--- config.mk ---
export PLATFORM = ihp-sg13g2
export DESIGN_NAME = hazard_scoreboard
export DESIGN_NICKNAME = d
export VERILOG_FILES = /design/src/rtl/hazard_pkg.sv /design/src/rtl/hazard_sb_entry.sv /design/src/rtl/hazard_scoreboard.sv
export SDC_FILE = /design/constraint.sdc
export NUM_CORES = 1
export LEC_CHECK = 0
export BUFFER_PORTS_ARGS = -buffer_cell sg13g2_buf_2
export CAP_MARGIN = 20
export CORE_MARGIN = 20
export CORE_UTILIZATION = 50
export CTS_BUF_LIST = sg13g2_buf_4 sg13g2_buf_8 sg13g2_buf_16
export DETAILED_ROUTE_END_ITERATION = 6
export PLACE_DENSITY = 0.82
export SLEW_MARGIN = 20
export SYNTH_ARGS = -nofsm -noshare
export SYNTH_HDL_FRONTEND = slang
export SYNTH_SLANG_ARGS = --single-unit
--- constraint.sdc ---
create_clock -name inClk -period 5.9 [get_ports inClk]
set_clock_uncertainty 0.15 [all_clocks]
set_input_delay 1.475 -clock inClk [delete_from_list [all_inputs] [get_ports inClk]]
set_output_delay 1.475 -clock inClk [all_outputs]
set_load 0.005 [all_outputs]
--- src/rtl/hazard_pkg.sv ---
// Shared definitions for the ID-stage hazard scoreboard: size defaults,
// the latency-width helper, the latency codes decode emits, and the
// control-output encoding.
package hazard_pkg;

  localparam int DEF_REG_ADDR_W = 5;
  localparam int DEF_MAX_LAT    = 4;

  // Width of a countdown counter able to hold 0..maxLat.
  function automatic int latWidth(input int maxLat);
    return $clog2(maxLat + 1);
  endfunction

  // Producer latency codes, shared with decode.
  localparam int LAT_ALU  = 0;
  localparam int LAT_LOAD = 1;
  localparam int LAT_MUL  = 3;
  localparam int LAT_DIV  = DEF_MAX_LAT;

  // Which of the four fixed-priority control responses applies this cycle.
  typedef enum logic [1:0] {
    CTL_NORMAL = 2'd0,
    CTL_STALL  = 2'd1,
    CTL_BRANCH = 2'd2,
    CTL_FLUSH  = 2'd3
  } ctlMode_e;

  typedef struct packed {
    logic pcWrite;
    logic ifIdWrite;
    logic ifFlush;
    logic bubble;
  } hazCtl_t;

  // Map a control mode to the pipeline-control signal set.
  function automatic hazCtl_t ctlFor(input ctlMode_e mode);
    hazCtl_t ctl;
    unique case (mode)
      CTL_FLUSH:  ctl = '{pcWrite: 1'b1, ifIdWrite: 1'b1, ifFlush: 1'b1, bubble: 1'b1};
      CTL_BRANCH: ctl = '{pcWrite: 1'b1, ifIdWrite: 1'b1, ifFlush: 1'b1, bubble: 1'b0};
      CTL_STALL:  ctl = '{pcWrite: 1'b0, ifIdWrite: 1'b0, ifFlush: 1'b0, bubble: 1'b1};
      default:    ctl = '{pcWrite: 1'b1, ifIdWrite: 1'b1, ifFlush: 1'b0, bubble: 1'b0};
    endcase
    return ctl;
  endfunction

endpackage

--- src/rtl/hazard_sb_entry.sv ---
// One scoreboard entry: a countdown of cycles until the register's pending
// result becomes forwardable. Load saturates at MAX_LAT, clear wins over
// everything, otherwise a nonzero count decrements once per cycle.
module hazard_sb_entry #(
  parameter int MAX_LAT = 4,
  parameter int LAT_W   = 3
) (
  input  logic             inClk,
  input  logic             inRst_n,
  input  logic             inClear,
  input  logic             inLoad,
  input  logic [LAT_W-1:0] inLoadLat,
  output logic [LAT_W-1:0] outCnt
);

  localparam logic [LAT_W-1:0] LAT_CAP = LAT_W'(MAX_LAT);

  logic [LAT_W-1:0] cnt;
  logic [LAT_W-1:0] satLat;

  // Clamp an oversized requested latency to the largest trackable value.
  assign satLat = (inLoadLat > LAT_CAP) ? LAT_CAP : inLoadLat;

  // Countdown register: clear, then newest-producer load, then decrement.
  // NOTE: the counters are reset, unlike a RAM array, because a stale
  // nonzero count left over from before reset would stall the pipeline.
  always_ff @(posedge inClk or negedge inRst_n) begin
    if (!inRst_n) begin
      cnt <= '0;
    end else if (inClear) begin
      // NOTE: state registers use <= so every flop samples pre-edge values.
      cnt <= '0;
    end else if (inLoad) begin
      cnt <= satLat;
    end else if (cnt != '0) begin
      cnt <= cnt - LAT_W'(1);
    end
  end

  assign outCnt = cnt;

endmodule

--- src/rtl/hazard_scoreboard.sv ---
// ID-stage hazard detection and stall/flush control using a per-register
// countdown scoreboard, so producers of any latency up to MAX_LAT are
// tracked. Outputs are purely combinational from the scoreboard and inputs.
// Optional macro HAZARD_PERF_EN builds stall/branch-flush cycle counters;
// without it the count ports are tied to zero and no counter flops exist.
module hazard_scoreboard
  import hazard_pkg::*;
#(
  parameter int  REG_ADDR_W = DEF_REG_ADDR_W,
  parameter int  MAX_LAT    = DEF_MAX_LAT,
  localparam int NREG       = 2 ** REG_ADDR_W,
  localparam int LAT_W      = latWidth(MAX_LAT)
) (
  input  logic                  inClk,
  input  logic                  inRst_n,
  input  logic                  inIssueValid,
  input  logic                  inIssueWrite,
  input  logic [REG_ADDR_W-1:0] inIssueRd,
  input  logic [LAT_W-1:0]      inIssueLat,
  input  logic [REG_ADDR_W-1:0] inIF_IDRs,
  input  logic [REG_ADDR_W-1:0] inIF_IDRt,
  input  logic                  inUsesRs,
  input  logic                  inUsesRt,
  input  logic                  inPCSrc,
  input  logic                  inFlushAll,
  output logic                  outPCWrite,
  output logic                  outIF_IDWrite,
  output logic                  outIF_Flush,
  output logic                  outBubble,
  output logic [31:0]           outStallCount,
  output logic [31:0]           outFlushCount
);

  logic [LAT_W-1:0] cnt [NREG];
  logic             rsBusy;
  logic             rtBusy;
  logic             haz;
  logic             issue;
  logic             track;
  ctlMode_e         mode;
  hazCtl_t          ctl;

  // r0 is hardwired, so it can never be a pending producer.
  assign cnt[0] = '0;

  for (genvar r = 1; r < NREG; r++) begin : gEntry
    hazard_sb_entry #(
      .MAX_LAT(MAX_LAT),
      .LAT_W  (LAT_W)
    ) uEntry (
      .inClk    (inClk),
      .inRst_n  (inRst_n),
      .inClear  (inFlushAll),
      .inLoad   (track && (inIssueRd == REG_ADDR_W'(r))),
      .inLoadLat(inIssueLat),
      .outCnt   (cnt[r])
    );
  end

  assign rsBusy = inUsesRs && (inIF_IDRs != '0) && (cnt[inIF_IDRs] != '0);
  assign rtBusy = inUsesRt && (inIF_IDRt != '0) && (cnt[inIF_IDRt] != '0);
  assign haz    = rsBusy || rtBusy;

  // A taken branch issues even when its own operands look hazardous.
  assign issue = inIssueValid && !inFlushAll && (inPCSrc || !haz);
  assign track = issue && inIssueWrite && (inIssueRd != '0) && (inIssueLat != '0);

  // Fixed-priority selection of the pipeline control response.
  // NOTE: mode gets a default first so every path assigns it; no latch.
  always_comb begin
    mode = CTL_NORMAL;
    if (inFlushAll) begin
      mode = CTL_FLUSH;
    end else if (inPCSrc) begin
      mode = CTL_BRANCH;
    end else if (haz) begin
      mode = CTL_STALL;
    end
  end

  assign ctl           = ctlFor(mode);
  assign outPCWrite    = ctl.pcWrite;
  assign outIF_IDWrite = ctl.ifIdWrite;
  assign outIF_Flush   = ctl.ifFlush;
  assign outBubble     = ctl.bubble;

`ifdef HAZARD_PERF_EN
  logic [31:0] stallCount;
  logic [31:0] flushCount;

  // Count stall cycles and branch-flush cycles; both wrap modulo 2^32.
  always_ff @(posedge inClk or negedge inRst_n) begin
    if (!inRst_n) begin
      stallCount <= '0;
      flushCount <= '0;
    end else begin
      if (mode == CTL_STALL) begin
        stallCount <= stallCount + 32'd1;
      end
      if (mode == CTL_BRANCH) begin
        flushCount <= flushCount + 32'd1;
      end
    end
  end

  assign outStallCount = stallCount;
  assign outFlushCount = flushCount;
`else
  assign outStallCount = '0;
  assign outFlushCount = '0;
`endif

endmodule

======== Word level (Yosys, flattened, before mapping) ========
Cells that the tools add are included.
cells by class
  $add $sub $neg .......................... 31
  $lt $le $gt $ge ......................... 3
  eq/ne operators ......................... 34
  muxes and demuxes ....................... 104
  bitwise logic cells ..................... 2
  reduce and logical (&&, ||, !) cells .... 112
operators by type and width
  operator                                                  number
  2-to-1 mux 3 bit                                          98
  nonzero test 3 bit                                        65
  subtractor 3 x 1 -> 3 bit, second input constant          31
  == test 5 bit, second input constant                      16
  == test 5 x 4 -> 1 bit, second input constant             8
  logical AND 1 bit                                         40
  binary-select mux 3 bit (select 5 bit)                    2
  == test 5 x 3 -> 1 bit, second input constant             4
  nonzero test 5 bit                                        3
  greater-or-equal comparator 6 bit, second input constant  2
  NOT 5 -> 6 bit                                            2
  one-hot mux 4 bit (3 select lines)                        1
  == test 5 x 2 -> 1 bit, second input constant             2
  == test 5 x 1 -> 1 bit, second input constant             1
  == test 2 bit, second input constant                      2
  2-to-1 mux 2 bit                                          2
  > comparator 3 bit, second input constant                 1
  == test 2 x 1 -> 1 bit, second input constant             1
  zero test 1 bit                                           2
  logical OR 1 bit                                          2
  2-to-1 mux 1 bit                                          1
storage, ports and cells
  register bits ........................... 93
  output and inout bits ................... 68
  word-level logic and storage cells ...... 317

======== Longest topological paths before layout ========
Gate-level depths: netlist (run 1).
  depth in word-level cells ............... 16
  depth in mapped cells ................... 12

======== Hierarchy ========
From an unflattened synthesis (run 1), not the netlist that was laid out.
second synthesis, totals
  cells, all modules ...................... 803
  area total of the unflattened synthesis .. 11835.3 µm²
by module, submodules not included
  module             instances  cells each  area each (µm²)  sequential area each (µm²)
  hazard_sb_entry    31         16          270.3            147.0
  hazard_scoreboard  1          307         3454.6           0.0

======== Least setup slack after synthesis (run 1) ========
No wires, ideal clock.
  kind .................................... input to output
  start point ............................. input inIF_IDRs[2]
  end point ............................... output outBubble
  arrival ................................. 2.578 ns
  slack ................................... 1.697 ns
  stages .................................. 10
  buffers on the path ..................... 3
  path through ............................ buf_4 or4_1 mux4_1 a221oi_1 o21ai_1 and4_1 a21o_1 buf_8 buf_8 or2_1
on the way
  cells in the longest elaborated chain, start to end .. 12
  elaborated cells between the ends (all ways) .. 16
  those cells by class .................... eq/ne: 3; mux: 7; bitwise: 1; reduce/logical: 5
RTL lines
  item                                                     RTL line                 RTL
  from (decl)                                              hazard_scoreboard.sv:20  input logic [REG_ADDR_W-1:0] inIF_IDRs,
  NOT 5 -> 6 bit (not written as such)                     hazard_scoreboard.sv:60  assign rsBusy = inUsesRs && (inIF_IDRs != '0) && (cnt[inIF_IDRs] != '0);
  binary-select mux 3 bit (select 5 bit)                   hazard_scoreboard.sv:60
  2-to-1 mux 3 bit (not written as such) (2 in a row)      hazard_scoreboard.sv:60
  nonzero test 3 bit                                       hazard_scoreboard.sv:60
  logical AND 1 bit (*)                                    hazard_scoreboard.sv:60
  logical OR 1 bit (*)                                     hazard_scoreboard.sv:62  assign haz = rsBusy || rtBusy;
  2-to-1 mux 1 bit (*)                                     hazard_scoreboard.sv:76  end else if (haz) begin
  2-to-1 mux 2 bit (*)                                     hazard_scoreboard.sv:74  end else if (inPCSrc) begin
  2-to-1 mux 2 bit (*)                                     hazard_scoreboard.sv:72  if (inFlushAll) begin
  == test 2 x 1 -> 1 bit or == test 2 bit (tied branches)  hazard_pkg.sv:38         unique case (mode)
  one-hot mux 4 bit (3 select lines) (*)                   hazard_pkg.sv:38
  to (decl)                                                hazard_scoreboard.sv:29  output logic outBubble,
Mark *: on every way between the ends. The rest lies on a longest branch, timed or not. The select of a mux whose other input is x is not followed.

======== Final worst setup path (run 1) ========
  start point ............................. input inIF_IDRs[1]
  end point ............................... output outBubble
The elaborated chain is that of the path after synthesis.

==> results.tsv, run 1 <==
stage	metric	value	unit
synth	Gate Count Post-Synth	743	
floorplan	die area	36480	µm²
synth	post-synthesis sequential area ratio	39.97	%
final_layout	layout cell share with drive strength beyond 1	8.717	%
global_routing	total track usage	8.436	%
drt	Metal2 wire length	11510	µm
worst_setup_path	Setup Crit Path Kind	input pin to primary output	
place	Port Buffers	29	
synth	Seq cells post-synth	93	
drt	WL per Instance	28.24	µm
synth	YS warnings	1	
global_routing	number of global-route vias before repair	5084	
floorplan	initial cell density of the core	51.31	%
drt	Avg Vias per Cell	6.531	
place	GPL Wtd Cong	0.5283	
worst_setup_path	crit end category	primary output	
timing	final setup vio count	0	
clock_tree	CTS tree	done	
worst_setup_path	CP max stage cell	mux4_1	
final_layout	Largest register FFs	93	
clock_tree	Max Root-Sink Buffers	2	
power	Power Dens Cells	124.7	nW/µm²
timing	endpoints failing hold	0	
synth	top post-synthesis cells by count	nor3_1 (100), buf_1 (93), dfrbpq_1 (93), mux2_1 (93), nor2_1 (80)	
floorplan	die width	191.0	µm
worst_setup_path	most used cell, CP	buf_2	
synth	synth unique cells	33	
timing	max-fanout violation count	1	
power	Total Power	1.546	mW
worst_setup_path	Max FO, Critical Path	8	
timing	unrepaired setup endpoints after global routing	false	
final_layout	fin cells	803	
worst_setup_path	critical path arrival	2900	ps
timing	Slew headroom	79.36	%
worst_setup_path	slowest stage delay, CP	260	ps
clock_tree	Reg clk slew, reported paths	30	ps
worst_setup_path	Buf/Inv on CP	4	
clock_tree	Post-CTS Hold Buffers	0	
floorplan	Tapcells	0	
floorplan	die height	191.0	µm
drt	via count	5244	
place	pre-CTS WS	1399	ps
clock_tree	setup bufs post-CTS	0	
worst_hold_path	HP Class	flip-flop to flip-flop	
clock_tree	worst skew pair latency	300	ps
final_layout	layout net count	828	
timing	fmax	0.2208	GHz
timing	final worst slack	1371	ps
synth	Synth Flop Type	dfrbpq_1	
synth	top-area cell type share of the netlist area	39.97	%
worst_setup_path	CP Launch Type	input pin	
timing	Final min period	4529	ps
floorplan	Core Area	22220	µm²
synth	Avg Cell Area, Syn	15.34	µm²
clock_tree	post-CTS resize count	0	
final_layout	diode count	0	
power	Leak Pwr	682.8	nW
drt	routed wl Metal3	10100	µm
power	Worst VDD drop	2.799	mV
drt	Detailed Route Iter0 Violations	322	
worst_setup_path	critical path's top delay family	compound AO/OA/AOI/OAI gates	
synth	Syn Std Cell Area	11400	µm²
worst_setup_path	critical-path cell list	buf_2 -> buf_1 -> inv_1 -> mux4_1 -> a221oi_1 -> o21ai_1 -> and4_1 -> a21o_1 -> or2_1 -> buf_2	
synth	leading area contributor after synthesis	dfrbpq_1	
worst_setup_path	data required time of the worst path	4280	ps
drt	total wire length	22680	µm
global_routing	largest net degree at the start of global routing	17	
floorplan	Ports	94	
global_routing	Remaining Overflow, GRT	0	
drt	WL Metal4	1057	µm
run_status	violated checks	fanout limit	
timing	worst-margin pin slew	517.6	ps
global_routing	global-route wire length before repair	34740	µm
global_routing	antenna violations before repair	0	
floorplan	Rows	39	
timing	final worst-path cycle share	76.76	%
timing	Slew Viols, Final	0	
run_status	status	finished with violations	
final_layout	synthesis-to-finish area growth	8.706	%
clock_tree	H-tree levels	4	
drt	DRC Markers	0	
synth	most numerous cell in the Yosys netlist	nor3_1	
final_layout	FILL cells	1182	
clock_tree	CTS Sinks	93	
synth	synth top area cells	dfrbpq_1 (40%), mux2_1 (15%), nor3_1 (8.0%)	
drt	Pre-antenna DRT Iters	4	
clock_tree	Root Buffer	buf_8	
clock_tree	cts bufs inserted	17	
run	# Max-Cap Violations	0	
drt	Routed Antenna Nets	0	
place	Post-DP HPWL	17710	µm
timing	final setup TNS	0	ps
place	Placed Instances	783	
## worst register-to-register path, stage by stage, from the launching register on
cell and delay (ps):
dfrbpq_1 190, nor3_1 300, a221oi_1 170, nor4_1 150, a221oi_1 130, and4_1 130, a21o_1 180, buf_1 180
buf_1 230, nor4_2 340, mux2_1 230
## worst paths after layout
kind,to,cells after the start,startpoint,slack [ps]
hold reg to reg,gEntry[20].uEntry.outCnt[2]$_DFFE_PN0P_,3,gEntry[20].uEntry.outCnt[2]$_DFFE_PN0P_,240
setup reg to reg,gEntry[28].uEntry.outCnt[1]$_DFFE_PN0P_,10,gEntry[3].uEntry.outCnt[1]$_DFFE_PN0P_,3410
min in group asynchronous,gEntry[31].uEntry.outCnt[0]$_DFFE_PN0P_,1,inRst_n,1260
setup / recovery,outBubble,10,inIF_IDRs[1],1370
max in group asynchronous,gEntry[20].uEntry.outCnt[1]$_DFFE_PN0P_,6,inRst_n,3150
hold / removal,gEntry[20].uEntry.outCnt[2]$_DFFE_PN0P_,3,gEntry[20].uEntry.outCnt[2]$_DFFE_PN0P_,240
## per-layer routing
layer	part of all wire, %	track usage [%]
Metal4	4.7	0.03708
Metal3	45	13.58
Metal5	0.040	0
Metal2	51	20.98
## placed cells by master, fill, tap and decap left out, drive strengths merged, types with 2 or more instances in the layout
cell	n
a22oi	7
buf	101
or2	2
a221oi	9
nand2	76
mux4	5
a21o	3
nor4	32
tielo	64
nand3	5
or4	9
and4	2
nand3b	4
a21oi	40
nor2	80
nor2b	10
mux2	93
inv	41
nor3	103
dfrbpq	93
o21ai	7
and2	3
nand2b	11
## power breakdown
part | switching [mW] | internal, mW
combinational | 0.0632 | 0.0275
sequential | 0.00143 | 0.856
clock | 0.190 | 0.407
total | 0.254 | 1.29
## layout make-up
type	instances	area, µm²	share of cell area, %
clock buffers	17	749.3	6.047
inverters	38	206.8	1.669
clock inverters	3	16.33	0.1318
tie cells	64	464.5	3.748
repair buffers	84	662.3	5.344
multi-input cells	504	5737	46.30
flip-flops and latches	93	4556	36.76
## through the flow
stage	hold slack, ps	util (%)	instance area [µm²]
floorplan	204.0	-	11860
finish	236.2	55.77	12390
CTS	237.8	55.77	12390
global route	252.6	55.77	12390
global placement	217.7	52.33	11630
detailed placement	225.0	52.33	11630
## kinds of logic after synthesis
| group | after synthesis | share of synthesized area [%] |
|---|---|---|
| XOR/XNOR | 1 | 0.1273 |
| AND/OR/NAND/NOR | 339 | 27.84 |
| AO/OA/AOI/OAI | 66 | 5.887 |
| flip-flops | 93 | 39.97 |
| other | 1 | 0.06367 |
| buffers and inverters | 145 | 9.645 |
| multiplexers | 98 | 16.47 |
Power figures use the tool's default switching activity.
==> inputs of run 2 (changes only) <==
--- a/config.mk
+++ b/config.mk
@@ -11,7 +11,7 @@
 export CORE_UTILIZATION = 50
 export CTS_BUF_LIST = sg13g2_buf_4 sg13g2_buf_8 sg13g2_buf_16
 export DETAILED_ROUTE_END_ITERATION = 6
-export PLACE_DENSITY = 0.82
+export PLACE_DENSITY = 0.84
 export SLEW_MARGIN = 20
 export SYNTH_ARGS = -nofsm -noshare
 export SYNTH_HDL_FRONTEND = slang
==> constraint.sdc (replaced) <==
create_clock -name inClk -period 3.7 [get_ports inClk]
set_clock_uncertainty 0.15 [all_clocks]
set_input_delay 0.925 -clock inClk [delete_from_list [all_inputs] [get_ports inClk]]
set_output_delay 0.925 -clock inClk [all_outputs]
set_load 0.005 [all_outputs]
==> run 2 against run 1 <==
The flow still finishes with violations (fanout limit). Setup slack worse by 1000 ps. Sequential power rose by 60%. Sequential share of layout area is 0.11 points lower. Global-route usage rose by 0.13 points.
==> results.tsv, run 2 (synthesis results as in run 1) <==
stage	metric	value	unit	change
clock_tree	Post-CTS Hold Buffers	0		unchanged
final_layout	commonest non-fill, non-tap cells in the layout	nor3_1 (100), mux2_1 (93), dfrbpq_1 (93)		
drt	via count	5221		-0.44%
run_status	violated checks	fanout limit		
worst_setup_path	Setup Crit Path Kind	input pin to primary output		
clock_tree	Max Root-Sink Buffers	2		unchanged
floorplan	die area	36480	µm²	unchanged
clock_tree	cts bufs inserted	17		unchanged
floorplan	die height	191.0	µm	unchanged
run	# Max-Cap Violations	0		unchanged
worst_setup_path	Reg2Reg Launch Point	gEntry[29].uEntry.outCnt[1]$_DFFE_PN0P_		
floorplan	Tapcells	0		unchanged
timing	final setup vio count	0		unchanged
worst_hold_path	hold path depth	2		-1
final_layout	layout cell share with drive strength beyond 1	8.787	%	+0.070 points
clock_tree	CTS tree	done		
floorplan	initial cell density of the core	51.31	%	unchanged
worst_setup_path	data required time of the worst path	2620	ps	-1660 ps
power	Total Power	2.464	mW	+59%
global_routing	global-route wire length before repair	35680	µm	+2.7%
timing	Slew headroom	79.12	%	-0.24 points
worst_setup_path	crit end category	primary output		
final_layout	Largest register FFs	93		unchanged
final_layout	most common cell after layout, fill and taps aside	nor3_1		
timing	unrepaired setup endpoints after global routing	false		
floorplan	Ports	94		unchanged
timing	endpoints failing hold	0		unchanged
power	Worst VDD drop	8.838	mV	+220%
clock_tree	CTS Sinks	93		unchanged
final_layout	diode count	0		unchanged
floorplan	Rows	39		unchanged
global_routing	Remaining Overflow, GRT	0		unchanged
run_status	status	finished with violations		
clock_tree	Reg clk slew, reported paths	30	ps	about the same
place	Post-DP HPWL	18100	µm	+2.2%
worst_setup_path	R2R Setup Slk	1090	ps	-2320 ps
drt	Detailed Route Iter0 Violations	318		-1.2%
drt	total wire length	23090	µm	+1.8%
final_layout	multi-input logic area	5737	µm²	unchanged
drt	Avg Vias per Cell	6.462		-1.1%
global_routing	number of global-route vias before repair	5163		+1.6%
place	Port Buffers	29		unchanged
global_routing	antenna violations before repair	0		unchanged
timing	Slew Viols, Final	0		unchanged
worst_setup_path	R2R cell count	11		+1
final_layout	FILL cells	1172		-0.85%
global_routing	largest net degree at the start of global routing	17		unchanged
global_routing	total track usage	8.563	%	+0.13 points
final_layout	layout net count	833		+0.60%
worst_hold_path	HP Class	flip-flop to flip-flop		
timing	Final min period	3347	ps	
timing	fmax	0.2988	GHz	
clock_tree	setup bufs post-CTS	0		unchanged
clock_tree	post-CTS resize count	0		unchanged
floorplan	Core Area	22220	µm²	unchanged
worst_hold_path	min-delay src	gEntry[12].uEntry.outCnt[0]$_DFFE_PN0P_		
floorplan	die width	191.0	µm	unchanged
drt	Pre-antenna DRT Iters	4		unchanged
timing	worst-margin pin slew	523.6	ps	+5.930 ps
clock_tree	worst skew pair latency	300	ps	about the same
drt	WL per Instance	28.58	µm	+1.2%
power	Power Dens Cells	198.2	nW/µm²	+59%
place	GPL Wtd Cong	0.5515		+4.4%
drt	DRC Markers	0		unchanged
worst_setup_path	Max FO, Critical Path	8		unchanged
clock_tree	Root Buffer	buf_8		
worst_setup_path	CP Launch Type	input pin		
final_layout	synthesis-to-finish area growth	9.041	%	
clock_tree	H-tree levels	4		unchanged
drt	Routed Antenna Nets	0		unchanged
worst_hold_path	hold-critical path endpoint	gEntry[12].uEntry.outCnt[0]$_DFFE_PN0P_		
timing	max-fanout violation count	1		unchanged
worst_setup_path	reg-to-reg endpoint	gEntry[14].uEntry.outCnt[0]$_DFFE_PN0P_		
worst_setup_path	critical path arrival	2270	ps	-630 ps
timing	final setup TNS	0	ps	unchanged
power	Leak Pwr	677.9	nW	-0.72%
final_layout	register area	4556	µm²	unchanged
timing	final worst-path cycle share	90.46	%	
## run 2: routing by layer
| layer | global-route usage, % | wire (µm) | vias up |
|---|---|---|---|
| Metal5 | 0 | 50 | - |
| Metal4 | 0.2225 | 1168 | 8 |
| Metal3 | 13.41 | 10130 | 204 |
| Metal2 | 21.59 | 11750 | 2343 |
| Metal1 | - | - | 2666 |
## run 2: report_power, final
group / switching (mW) / total, mW / internal [mW]
clock network: 0.300 / 0.950 / 0.649
logic: 0.102 / 0.147 / 0.0448
registers: 0.00225 / 1.37 / 1.36
## run 2: area by class of cell
cell class | count | area share, %
Timing Repair Buffer | 89 | 5.634
Tie cell | 64 | 3.737
Inverter | 38 | 1.664
Sequential cell | 93 | 36.65
Multi-Input combinational cell | 504 | 46.15
Clock buffer | 17 | 6.028
Clock inverter | 3 | 0.1314
## run 2: worst max path at each step
| stage | startpoint | to | cells past startpoint |
|---|---|---|---|
| finish | inIF_IDRs[0] | outBubble | 11 |
| global route | inIF_IDRs[0] | outBubble | 11 |
| CTS | inIF_IDRs[0] | outBubble | 11 |
| detailed placement | inIF_IDRs[0] | outBubble | 11 |
| global placement | inIF_IDRs[1] | outBubble | 10 |
| floorplan | inIF_IDRs[2] | outBubble | 10 |
## run 2: worst max-delay path, stage by stage
cell	delay [ps]
buf_2	100
buf_2	130
buf_1	120
nor4_1	60
a21oi_1	90
nor3_1	50
a221oi_1	180
and4_1	200
a21o_1	190
or2_1	140
buf_2	80
## run 2: metrics by stage
stage | setup slack [ps] | instances | hold slack [ps] | area (µm²) | util, %
after CTS | 364.6 | 808 | 229.3 | 12430 | 55.94
final | 352.9 | 808 | 227.4 | 12430 | 55.94
after global routing | 244.9 | 808 | 251.7 | 12430 | 55.94
after detailed placement | 367.4 | 788 | 220.5 | 11660 | 52.50
after global placement | 394.8 | 788 | 218.7 | 11660 | 52.50
after floorplan | 597.0 | 806 | 204.0 | 11860 | -
